<file path="src/rtl/phase_timer.sv">
`timescale 1ns/1ps
// Phase timer feeding the traffic-light FSM: times each of the four phases in whole
// seconds and presents the remaining time as two BCD digits plus the FSM ctrl bit.
module phase_timer #(
  parameter int CLK_PER_SEC = 50000000,
  parameter int GREEN_SEC   = 20,
  parameter int YELLOW_SEC  = 3
) (
  input  logic       clk,
  input  logic       rst_n,
  input  logic       hold,
  output logic       ctrl,
  output logic [1:0] phase,
  output logic [3:0] sec_tens,
  output logic [3:0] sec_units,
  output logic       tick
);

  localparam int            PW          = $clog2(CLK_PER_SEC);
  localparam logic [PW-1:0] PRESC_MAX   = PW'(CLK_PER_SEC - 1);
  localparam logic [3:0]    GREEN_TENS  = 4'(GREEN_SEC / 10);
  localparam logic [3:0]    GREEN_UNITS = 4'(GREEN_SEC % 10);
  localparam logic [3:0]    YEL_TENS    = 4'(YELLOW_SEC / 10);
  localparam logic [3:0]    YEL_UNITS   = 4'(YELLOW_SEC % 10);

  typedef enum logic [1:0] {
    PH_NS_GREEN = 2'd0,
    PH_YELLOW_A = 2'd1,
    PH_EW_GREEN = 2'd2,
    PH_YELLOW_B = 2'd3
  } phase_e;

  phase_e        r_phase,   w_phase_nxt;
  logic [PW-1:0] r_presc,   w_presc_nxt;
  logic [3:0]    r_tens,    w_tens_nxt;
  logic [3:0]    r_units,   w_units_nxt;
  logic          r_expired, w_expired_nxt;
  logic          r_ctrl,    w_ctrl_nxt;
  logic          r_tick,    w_tick_nxt;

  always_ff @(posedge clk or negedge rst_n) begin
    if (!rst_n) begin
      r_phase   <= PH_NS_GREEN;
      r_presc   <= '0;
      r_tens    <= GREEN_TENS;
      r_units   <= GREEN_UNITS;
      r_expired <= 1'b0;
      r_ctrl    <= 1'b1;
      r_tick    <= 1'b0;
    end else begin
      r_phase   <= w_phase_nxt;
      r_presc   <= w_presc_nxt;
      r_tens    <= w_tens_nxt;
      r_units   <= w_units_nxt;
      r_expired <= w_expired_nxt;
      r_ctrl    <= w_ctrl_nxt;
      r_tick    <= w_tick_nxt;
    end
  end

  // Expired takes priority over hold so the FSM always sees its advance edge.
  always_comb begin
    w_phase_nxt   = r_phase;
    w_presc_nxt   = r_presc;
    w_tens_nxt    = r_tens;
    w_units_nxt   = r_units;
    w_expired_nxt = r_expired;
    w_ctrl_nxt    = r_ctrl;
    w_tick_nxt    = 1'b0;
    if (r_expired) begin
      w_phase_nxt   = phase_e'(r_phase + 2'd1);
      w_expired_nxt = 1'b0;
      w_presc_nxt   = '0;
      if (w_phase_nxt[0]) begin
        w_tens_nxt  = YEL_TENS;
        w_units_nxt = YEL_UNITS;
        w_ctrl_nxt  = 1'b0;
      end else begin
        w_tens_nxt  = GREEN_TENS;
        w_units_nxt = GREEN_UNITS;
        w_ctrl_nxt  = 1'b1;
      end
    end else if (!hold) begin
      if (r_presc == PRESC_MAX) begin
        w_presc_nxt = '0;
        w_tick_nxt  = 1'b1;
        if (r_units == 4'd0) begin
          w_units_nxt = 4'd9;
          w_tens_nxt  = r_tens - 4'd1;
        end else begin
          w_units_nxt = r_units - 4'd1;
        end
        if (r_tens == 4'd0 && r_units == 4'd1) begin
          w_expired_nxt = 1'b1;
          w_ctrl_nxt    = r_phase[0];
        end
      end else begin
        w_presc_nxt = r_presc + PW'(1);
      end
    end
  end

  assign phase     = r_phase;
  assign ctrl      = r_ctrl;
  assign sec_tens  = r_tens;
  assign sec_units = r_units;
  assign tick      = r_tick;

endmodule

</file>
<file path="config.mk">
export PLATFORM = ihp-sg13g2
export DESIGN_NAME = phase_timer
export DESIGN_NICKNAME = d
export VERILOG_FILES = /design/src/rtl/phase_timer.sv
export SDC_FILE = /design/constraint.sdc
export NUM_CORES = 1
export LEC_CHECK = 0
export BUFFER_PORTS_ARGS = -buffer_cell sg13g2_buf_4
export CORE_ASPECT_RATIO = 0.5
export CORE_MARGIN = 25
export CORE_UTILIZATION = 40
export DETAILED_ROUTE_END_ITERATION = 6
export MAX_ROUTING_LAYER = Metal4
export PLACE_DENSITY = 0.59
export SLEW_MARGIN = 5
export SYNTH_ARGS = -nofsm -noshare
export SYNTH_HDL_FRONTEND = slang
export SYNTH_SLANG_ARGS = --single-unit
</file>
<file path="constraint.sdc">
create_clock -name clk -period 1.7 [get_ports clk]
set_input_delay 0.51 -clock clk [delete_from_list [all_inputs] [get_ports clk]]
set_output_delay 0.51 -clock clk [all_outputs]
set_load 0.05 [all_outputs]
</file>
# Yosys cells after proc, flatten, opt, wreduce, memory -nomap -nowiden

Index checks and enable logic that the tools add are counted.

Mux-type cells: 25
Add/sub/neg operators: 4
Eq/ne operators: 3
Reduce and logical (&&, ||, !) cells: 9

Operator list:

| operator              | count |
|---|---|
| $mux 26               | 3 |
| $mux 4                | 8 |
| $add 26x1->26 const B | 1 |
| $eq 26x26->1 const B  | 1 |
| $mux 1                | 12 |
| $logic_not 4->1       | 2 |
| $sub 4x1->4 const B   | 2 |
| $reduce_and 3->1      | 2 |
| $reduce_bool 2->1     | 3 |
| $eq 4x1->1 const B    | 1 |
| $mux 2                | 2 |
| $add 2x1->2 const B   | 1 |
| $ne 2x1->1 const B    | 1 |
| $reduce_and 2->1      | 1 |
| $logic_and 1x1->1     | 1 |

Output and inout port bits: 12
Flip-flop bits (word level): 39
Input port bits: 3

# Longest topological paths before layout

Gate-level depths: netlist of the first run.

Word-level depth: 6
Depth in mapped cells: 7

# Worst setup path after synthesis of the first run

Ideal clock, no wire load.

Path type: in2reg
Start: input hold
End: register r_presc[16]
Required time: 1578 ps
Data arrival time: 1254 ps
Slack: 324 ps
Cell stages on the path: 6
Setup time: 122 ps
Cell sequence: buf_1 nand3b_1 nor4_2 nand3b_1 xor2_1 nor2_1

Longest elaborated chain between the ends: 1

Ends and longest elaborated chain:

| element                | line | RTL |
|---|---|---|
| start: declaration     | 11   | `input logic hold,` |
| $ne 2x1->1 (no line)   | n/a  |  |
| end signal: assignment | 52   | `r_presc <= w_presc_nxt;` |
| end: declaration       | 34   | `logic [PW-1:0] r_presc, w_presc_nxt;` |

Every way passes these cells.
A chain may end at the register's enable or synchronous reset.

# Worst setup path in the final report of the first run

Start: register r_presc[3]
End: register r_units[3], in the netlist sec_units[3]

Longest elaborated chain between the ends: 3

Ends and longest elaborated chain:

| element                     | line | RTL |
|---|---|---|
| $eq 26x26->1                | 84   | `if (r_presc == PRESC_MAX) begin` |
| $reduce_bool 2->1 (no line) | n/a  |  |
| $reduce_and 2->1 (no line)  | n/a  |  |
| end signal: assignment      | 54   | `r_units <= w_units_nxt;` |
| end: declaration            | 36   | `logic [3:0] r_units, w_units_nxt;` |

Every way passes these cells.

==> results of run 1 <==
==> kinds of logic after synthesis <==
kind of cell,Yosys count,synth area share [%]
AOI/OAI and AO/OA,23,6.013
xor gates and xnor gates,25,9.857
and+or+nand+nor,110,28.73
buffers and inverters,15,3.006
muxes,1,0.4929
DFF,39,51.90
==> routing by layer <==
| metal | track usage [%] | routed length [µm] | vias up |
|---|---|---|---|
| Metal1 | - | - | 832 |
| Metal2 | 9.615 | 2916 | 694 |
| Metal3 | 6.923 | 2764 | 24 |
| Metal4 | 0 | 106 | 0 |
| Metal5 | - | 0 | - |
==> cell usage after synthesis, drive strengths merged, types with 2 or more instances <==
master / instances / area, µm²
dfrbpq: 39 / 1911
nor2: 30 / 221.4
xor2: 19 / 275.8
nand2: 17 / 127.0
nand3: 14 / 127.0
a21oi: 13 / 117.9
nand4: 12 / 130.6
inv: 8 / 43.55
nor4: 8 / 141.5
buf: 7 / 67.13
o21ai: 7 / 63.50
and2: 6 / 54.43
xnor2: 6 / 87.09
or3: 5 / 63.50
nor3: 4 / 36.29
nand3b: 3 / 38.10
nor2b: 3 / 27.22
a21o: 2 / 25.40
and3: 2 / 25.40
nand2b: 2 / 18.14
or2: 2 / 18.14
==> stage by stage <==
step           area (µm²)  setup WS (ns)  std cells
2_1_floorplan        3681         0.3237        213
3_3_place_gp         3945         0.2379        237
3_5_place_dp         3945         0.2177        237
4_1_cts              4081         0.2844        247
5_1_grt              4081         0.1423        247
6_report             4081         0.2968        247
==> power breakdown <==
part / total [mW] / switching, mW / internal, mW
Sequential: 1.39 / 0.0517 / 1.34
Clock: 0.396 / 0.200 / 0.195
Combinational: 0.141 / 0.0784 / 0.0625
==> state kept, by name, summed over array words and instances (netlist names) <==
name	flops
r_presc	26
phase	2
sec_tens	4
ctrl	1
tick	1
sec_units	4
r_expired	1
==> cell type report <==
class	count	area (µm²)	share of cell area (%)
sequential	39	1911	46.82
multi-input combinational	159	1660	40.68
timing repair buffer	31	330.2	8.092
clock buffer	9	130.6	3.201
inverter	8	43.55	1.067
clock inverter	1	5.443	0.1334
==> path summary, 6_finish.rpt <==
| kind | start | to | slack, ns | depth (start not counted) |
|---|---|---|---|---|
| setup / recovery | r_presc[3] | sec_units[3] | 0.30 | 7 |
| hold / removal | phase[1] | phase[1] | 0.28 | 1 |
| setup reg to reg | r_presc[3] | sec_units[3] | 0.30 | 7 |
| hold reg to reg | phase[1] | phase[1] | 0.28 | 1 |
| max in group asynchronous | rst_n | r_presc[14] | 0.79 | 3 |
| min in group asynchronous | rst_n | sec_units[2] | 0.48 | 1 |
==> critical path, cell delays in order, from the launching register on <==
cell and delay [ns]:
sg13g2_dfrbpq_1 0.20, sg13g2_nand2_1 0.17, sg13g2_nor3_1 0.33, sg13g2_nand4_1 0.17, sg13g2_buf_1 0.16, sg13g2_buf_1 0.10
sg13g2_o21ai_1 0.09, sg13g2_a21oi_1 0.07
==> impl_summary.md, run 1 <==
Floorplanning
The number of core rows is 17. The floorplan step set the die height to 117.8 µm. The initial standard-cell utilization of the core is around 42%.

The total die area is ~22,000 µm². The horizontal die dimension is 185.7 µm. 15 I/O pins were placed. The area of the placeable core is 8667 µm². The design received a total of 0 well taps at floorplan.

Critical path
The worst-path maximum fanout is 8. The capturing element type of the critical path is a flip-flop. The worst setup path is launched from a flip-flop. STA puts the critical path data arrival time at 1.51 ns. The category of the critical setup timing path is reg2reg. STA puts the critical path data required time at 1.81 ns.

Routing
The number of iterations in the first detailed-routing pass is 4. The final antenna-violating net count is 0. Using the TritonRoute via totals, the vias-per-cell ratio works out to between 6 and 7. The number of violations reported at the end of detailed-routing iteration 0 is 58. After detailed routing, the total wire length is 5.788 mm. The routed layout has approximately 1,600 vias. For this run, design rule violations remaining after detail routing come to 0. The detail-routed net length per standard cell is around 23 µm.

Global routing
The via count of the first global-routing pass was approximately 1,700. Global routing used under 10% of the available tracks across all layers. Entering global routing, the biggest net connects 9 pins.

The number of antenna violations at the first check in global routing is 0. The residual overflow from global routing is 0. The first global-routing pass estimated 10.16 mm of wire.

Logic synthesis
The netlist area before placement is 3681 µm². The post-synthesis sequential element count is 39. The number of nets in the synthesized netlist is 216. Synthesis instantiated 30 different standard cells from the library. Synthesis handed over a netlist of 213 instances.

The top flip-flop cell by instance count after synthesis is sg13g2_dfrbpq_1. The sequential fraction of the synthesis area is 51.90%. The count of yosys warnings during synthesis is 1. The post-synthesis area per instance is around 17 µm².

STA
The max-slew headroom at the worst pin is about 86%. The total setup violations reported at the end of the flow is 0. Setup repair after global routing left no endpoint under its margin. The number of max-fanout violations in the final report came to 0. The count of endpoints failing hold in the final timing report came to 0. The final critical path takes up ~83% of the cycle. Static timing analysis puts the maximum clock frequency at 712.7 MHz. The number of pins with negative max-slew slack in the final report is 0.

The tightest hold path in the finished design has a slack of 0.2819 ns. The final sum of negative setup slack is 0 ns. The actual transition at the worst max-transition pin is 0.3422 ns. The routed design could run at a clock period as short as 1.403 ns. Across the routed clock network, the largest skew measured is 0.005755 ns.

Final layout
Leaving out fill and tap cells, the most frequent cell in the layout is sg13g2_dfrbpq_1. The number of filler instances in the final layout is 514. In the layout the commonest cells are 39 x sg13g2_dfrbpq_1, 29 x sg13g2_nor2_1, 23 x sg13g2_buf_4, 19 x sg13g2_xor2_1, 16 x sg13g2_nand2_1. The net total in the final layout is 251. In the final layout, the share of cells above drive strength 1 is 12.96%. Once layout is complete, the utilization of the core stands at 47.08%. The synthesis-to-layout area growth is 10.84%. The count of inserted antenna diode cells is 0.

Clock tree
In this run, post-CTS repair resized a total of 0 instances. The number of clock buffers added by TritonCTS is 9. The hold-fix buffer count after cts is 0. The CTS tree is done. The clock sink total is 39. The number of setup buffers added after CTS is 0. At the later pin of the worst-skew pair, clock insertion delay measures 0.23 ns. After clock tree synthesis, the clock-pin slew on the worst setup and hold paths is 0.04 ns. The buffer depth of the longest clock path is 2.

The H-tree generated during clock tree synthesis spans 3 levels. The buffer cell driving the clock tree root is sg13g2_buf_4.

Placement
At the end of routability-driven placement, the weighted congestion stood at 0.5615. The HPWL after detailed placement is between 4 and 5 mm. Port buffering added 14 buffers.

Power and ir drop
The power per cell area is roughly 470 nW/µm². VDD sags by at most 3.909 mV. Summed over all cells, the static leakage comes to 304.0 nW.

The total power after layout is 1.926 mW.

Run status
The run finished with clean final reports.

Hold path
The class of the most critical hold timing path is reg2reg.

Run
The number of max-capacitance violations reported is 0.
No activity file was read; power rests on OpenSTA's default activity.
==> inputs of run 2 (changes only) <==
==> constraint.sdc (replaced) <==
create_clock -name clk -period 1.44 [get_ports clk]
set_input_delay 0.432 -clock clk [delete_from_list [all_inputs] [get_ports clk]]
set_output_delay 0.432 -clock clk [all_outputs]
set_load 0.05 [all_outputs]
==> run 2 against run 1 <==
Wire length is 5.5% higher. Clock power increased by 18%. Combinational power increased by 33%. Sequential power increased by 18%.
==> impl_summary.md, run 2 (synthesis results as in run 1) <==
Clock tree
CTS saw 39 sinks. The hold-fix buffer count after cts is 0. Once the clock tree was built, the setup fixing pass inserted 0 buffers. The post-CTS resize count is 0. TritonCTS built the clock tree. The source-to-sink clock delay at the later pin of the worst-skew pair is between 0.2 and 0.25 ns. The clock input transition at the sequential cells of the worst setup and hold paths is about 0.040 ns. The buffer depth of the longest clock path is 2. The number of H-tree levels is 3. The buffer cell driving the clock tree root is sg13g2_buf_4. The TritonCTS buffer count is 9.

Floorplanning
The region available for standard cell placement spans 8667 µm². The flow inserted 0 tap cells. In this run the count of I/O pins placed on the die edge is 15. The die covers around 22,000 µm². The floorplan step set the die width to 185.7 µm. The number of core rows is 17.

The floorplan step set the die height to 117.8 µm. For this configuration, the core starts out at a cell density of a little over two fifths.

Power and ir drop
In this run the static leakage power is 299.1 nW. IR analysis of the VDD net gives a maximum drop of 3.385 mV. The combinational share of power is 8.1%.

The share of power burned in the clock network is just over 20%. Per report_power, the sequential group accounts for 71.5% of the total. The power spent charging and discharging nets is 400.8 µW.

The internal portion of total power is 1.898 mW. The total power after layout is 2.299 mW. The power per cell area is between 500 and 600 nW/µm². Of the total power, the share spent switching nets is between 10% and 20%.

Critical path
STA classifies the critical path endpoint as a flip-flop. The arrival time of the worst setup path is roughly 1.4 ns. The required time of the critical path is 1.54 ns. The signal on the critical path passes through nand3_1, nor3_1, buf_1, nand4_1, buf_1, buf_1, o21ai_1, a21oi_1. The worst stage delay on the critical path is roughly 0.22 ns.

The highest-delay cell along the critical path is sg13g2_dfrbpq_1. The cell that appears most often on the critical path is sg13g2_buf_1. The sort of element at the start of the critical path is a flip-flop. The category of the critical setup timing path is reg2reg.

The worst-path maximum fanout is 8.

STA
Setup slack on the critical path of the routed design comes to 0.1430 ns. The max-slew headroom at the worst pin is 87.53%. The number of pins with negative max-slew slack in the final report came to 0. The total setup violations reported at the end of the flow is 0. The worst path needs 1.297 ns of the cycle, external delays included. The number of max-fanout violations in the final report is 0.

Derived from the worst setup path, the maximum achievable clock frequency is between 700 and 800 MHz. The count of endpoints failing hold in the final timing report is 0. Setup repair after global routing left no endpoint under its margin. The actual transition at the worst max-transition pin is about 0.31 ns. The final clock skew is 0.006123 ns. Dividing the final minimum period by the clock period gives 90.07%.

The final sum of negative setup slack is 0 ns.

Routing
The final antenna-violating net count is 0. The number of vias after detailed routing is 1,629. In this run, the number of DRC markers left after iteration 0 of detailed routing was 76.

The detailed-route vias per instance is 6.265. For this run, design rule violations remaining after detail routing come to 0. The total wire length is 6.108 mm.

The detail-routed net length per standard cell is between 20 and 25 µm. The pre-antenna-repair detailed-routing pass consisted of 4 iterations.

Placement
At the end of routability-driven placement, the weighted congestion stood at 0.5620. Detailed placement finished with a half-perimeter wire length of 4.685 mm. The post-placement worst setup slack is 0.05945 ns.

The number of buffer cells added on primary ports is 14.

Global routing
The total overflow left after global routing is 0. The via count of the first global-routing pass was 1,728. The pin count of the biggest net entering global routing is 9. Global routing used between 5 and 6% of the available tracks. The first global-routing pass estimated 10.28 mm of wire. The number of antenna violations at the first check in global routing is 0.

Final layout
The most common cell after layout, fill and taps aside is sg13g2_dfrbpq_1. For this run, the post-layout net count is 264. The synthesis-to-layout area growth is 14.19%.

The fraction of final layout cells sized beyond drive strength 1 is 14.23%. The repair_antennas step left the layout with diodes totalling 0. The library cells used most frequently in the layout, excluding fill and tap cells, are 39 x sg13g2_dfrbpq_1, 29 x sg13g2_nor2_1, 24 x sg13g2_buf_4, 23 x sg13g2_buf_1, 19 x sg13g2_xor2_1. More flip-flops sit in one register than any other, and that register is r_presc. The number of flip-flops in the largest register is 26.

Run status
The run finished with clean final reports.

Hold path
The class of the most critical hold timing path is reg2reg.

Run
The number of max-capacitance violations reported is 0.
-- run 2: cell types whose count changed in the layout (fill, tap and decap cells not counted), sizes merged --
cell  previous run  this run
buf             40        53
-- run 2: final timing paths --
path / from / endpoint / slack, ns / depth (start not counted)
max: r_presc[21] / sec_units[3] / 0.14 / 8
min: phase[1] / phase[1] / 0.29 / 1
max reg2reg: r_presc[21] / sec_units[3] / 0.14 / 8
min reg2reg: phase[1] / phase[1] / 0.29 / 1
max in group asynchronous: rst_n / r_presc[17] / 0.68 / 3
min in group asynchronous: rst_n / sec_tens[2] / 0.41 / 1
-- run 2: per-layer routing --
| layer | routed length [µm] | global-route usage (%) | vias up |
|---|---|---|---|
| Metal5 | 0 | - | - |
| Metal4 | 93 | 0 | 0 |
| Metal3 | 2857 | 7.019 | 22 |
| Metal2 | 3157 | 9.594 | 750 |
| Metal1 | - | - | 857 |
-- run 2: stage by stage --
stage	utilization [%]	area [µm²]	instances	hold WS [ns]
finish	48.50	4204	260	0.2857
global route	48.50	4204	260	0.3011
CTS	48.23	4180	258	0.2916
detailed placement	46.66	4044	248	0.2768
global placement	46.66	4044	248	0.2725
floorplan	-	3681	213	0.2637
-- run 2: area by class of cell --
cell class	count	area, µm²
Fill cell	504	4463
Sequential cell	39	1911
Clock inverter	1	5.443
Inverter	8	43.55
Clock buffer	9	130.6
Timing Repair Buffer	44	453.6
Multi-Input combinational cell	159	1660
-- run 2: worst max-delay path, delay by kind of cell, from the launching register on --
family / cells / cell delay, ns
compound gates: 2 / 0.15
simple gates: 3 / 0.41
flops: 1 / 0.22
buf+inv: 3 / 0.41
-- run 2: power by group through the flow --
stage	combinational (mW)	clock [mW]	sequential, mW
after detailed placement	0.177	0	1.66
after CTS	0.180	0.482	1.64
after global routing	0.215	0.529	1.65
after global placement	0.171	0	1.66
final	0.187	0.469	1.64
after floorplan	0.130	0	1.64
==> inputs of run 3 (changes only) <==
--- a/config.mk
+++ b/config.mk
@@ -6,7 +6,7 @@
 export NUM_CORES = 1
 export LEC_CHECK = 0
 export BUFFER_PORTS_ARGS = -buffer_cell sg13g2_buf_4
-export CORE_ASPECT_RATIO = 0.5
+export CORE_ASPECT_RATIO = 1.2
 export CORE_MARGIN = 25
 export CORE_UTILIZATION = 40
 export DETAILED_ROUTE_END_ITERATION = 6
==> run 3 against run 2 <==
Sequential power about the same. First-iteration DRC count down 22%. Utilization down 1.1 points. Clock power about the same. Combinational power down 6%. Non-clock buffer count up 1. Worst hold slack worse by 0.0040 ns. Cell area about the same. Cell count up 0.38%. Flip-flop and latch count unchanged. Highest routed layer unchanged.
==> impl_summary.md, run 3 (synthesis results as in run 1) <==
Floorplanning
The number of core rows is 27. For this configuration, the core starts out at a cell density of 41.52%. The I/O pin count is 15. The floorplan step set the die height to 155.1 µm.

The horizontal die dimension is between 100 and 150 µm. In this run the standard cell core region covers 8867 µm². Tap insertion was completed with 0 tapcells. The die covers 21,340 µm².

Routing
After the first detailed-routing iteration, the DRC count stood at 59. The number of iterations in the first detailed-routing pass is 4. Summing over every cut layer, the via total after detailed routing is 1,599.

Wires add up to approximately 6.0 mm. In this run the remaining antenna-violating nets after routing total 0. For this run, design rule violations remaining after detail routing come to 0.

Using the TritonRoute via totals, the vias-per-cell ratio works out to 6.126. The detail-routed net length per standard cell is 23.18 µm.

STA
The number of max-fanout violations in the final report was 0. The tightest hold path in the finished design has a slack of 0.2817 ns. The number of pins with negative max-slew slack in the final report is 0. The final period demand of the worst path is 1.267 ns. The worst path uses 87.99% of the clock period.

The highest clock rate is approximately 800 MHz. The max-slew headroom at the worst pin is 88.36%. Setup repair after global routing left no endpoint under its margin. The count of endpoints failing hold in the final timing report came to 0. On the final layout, the worst clock skew is roughly 0.0045 ns. At the pin with the least slew margin, the transition time is ~0.29 ns. The final sum of negative setup slack is 0 ns.

The total setup violations reported at the end of the flow is 0.

Critical path
By startpoint and endpoint, the worst setup path is classified as reg2reg. The worst setup path is launched from a flip-flop. In this run the worst path has a maximum fanout of 8. STA puts the critical path data arrival time at 1.38 ns.

The required time of the critical path is 1.55 ns. The capturing element type of the critical path is a flip-flop.

Placement
Port buffering added 14 buffers. The HPWL after detailed placement is roughly 4.6 mm. The weighted congestion at the end of routability-driven global placement is 0.5659.

Global routing
The number of antenna violations at the first check in global routing is 0. The via count of the first global-routing pass was 1,647. The first-pass GRT wire length is ~10 mm.

The pin count of the biggest net entering global routing is 9. The residual overflow from global routing is 0. The global routing usage summed across all routing layers is about 5.9%.

Final layout
The number of flip-flops in the largest register is 26. The register containing the most flip-flops in the final layout is r_presc. The synthesis-to-layout area growth is 14.14%. The top cell types in the final layout, fill and taps aside, are 39 x sg13g2_dfrbpq_1, 29 x sg13g2_nor2_1, 26 x sg13g2_buf_1, 23 x sg13g2_buf_4, 19 x sg13g2_xor2_1. The net total in the final layout is 265.

The fraction of final layout cells sized beyond drive strength 1 is between 10 and 15%. In the final layout, the multi-input gates occupy 1660 µm². The register cell area after layout is 1911 µm². 0 antenna diodes ended up in the layout.

The most common cell after layout, fill and taps aside is sg13g2_dfrbpq_1. The number of filler instances in the final layout is 527. The share of the core filled with cells in the final layout is 47.39%.

Power and ir drop
For this design the ratio of total power to cell area is about 540 nW/µm². The analysis attributes to cell leakage a power of 309.2 nW. The maximum vdd ir drop is 4.181 mV.

After layout, the design draws a total of approximately 2.3 mW.

Clock tree
In this run the deepest clock path goes through 2 buffers. The number of H-tree levels is 3. The clock input transition at the sequential cells of the worst setup and hold paths is 0.04 ns. The hold-fix buffer count after cts is 0. The number of clock buffers added by TritonCTS is 9. The CTS tree is done.

The root buffer cell chosen for the clock tree is sg13g2_buf_4. The tree built by TritonCTS fans out to 39 sinks. For the worst-skew pair, the clock arrives at the later sink with an insertion delay of 0.23 ns.

Run status
The run finished with clean final reports.

Hold path
In this run the worst hold path is classified as reg2reg.

Run
The number of max-capacitance violations reported is 0.
run 3: cell types whose count changed in the layout (fill, tap and decap cells not counted), sizes merged:
cell / delta
buf: +1
run 3: final cells by class:
class	count	area share, %
Multi-Input combinational cell	159	39.51
Timing Repair Buffer	45	10.75
Clock buffer	9	3.109
Sequential cell	39	45.47
Inverter	8	1.036
Clock inverter	1	0.1295
run 3: routing by layer:
layer   track usage (%)  share of wire [%]  routed length (µm)
Metal2            10.93                 56                3401
Metal5                -                  0                   0
Metal3            6.556                 43                2615
Metal4                0               0.53                  32
run 3: per-stage QoR:
| step | setup slack, ns | std cells | instance area (µm²) |
|---|---|---|---|
| 3_3_place_gp | 0.08980 | 248 | 4024 |
| 4_1_cts | 0.1366 | 258 | 4160 |
| 6_report | 0.1729 | 261 | 4202 |
| 5_1_grt | 0.004168 | 261 | 4202 |
| 3_5_place_dp | 0.07879 | 248 | 4024 |
| 2_1_floorplan | 0.1417 | 213 | 3681 |
run 3: power breakdown:
group          internal [mW]  total [mW]  switching (mW)
combinational         0.0792       0.175          0.0963
clock                  0.231       0.472           0.241
sequential              1.58        1.64          0.0575
run 3: final timing paths:
check                               to  slack, ns        start  cells after the start
setup / recovery           r_presc[13]       0.17  r_presc[13]                      7
hold / removal                phase[1]       0.28     phase[1]                      1
setup reg to reg           r_presc[13]       0.17  r_presc[13]                      7
hold reg to reg               phase[1]       0.28     phase[1]                      1
max in group asynchronous   r_presc[9]       0.73        rst_n                      2
min in group asynchronous     phase[0]       0.54        rst_n                      2
run 3: worst max-delay path, cell delays in order (launching register included):
cell,delay [ns]
sg13g2_dfrbpq_1,0.22
sg13g2_nand4_1,0.19
sg13g2_nor4_2,0.23
sg13g2_buf_1,0.13
sg13g2_nand3_1,0.14
sg13g2_nand2_2,0.07
sg13g2_buf_2,0.12
sg13g2_nor2_1,0.05
run 3: what timing repair did:
action / CTS / global route
setup buffers: 0 / 3
resized for setup: 0 / 1
endpoints found under the setup margin: 0 / 5
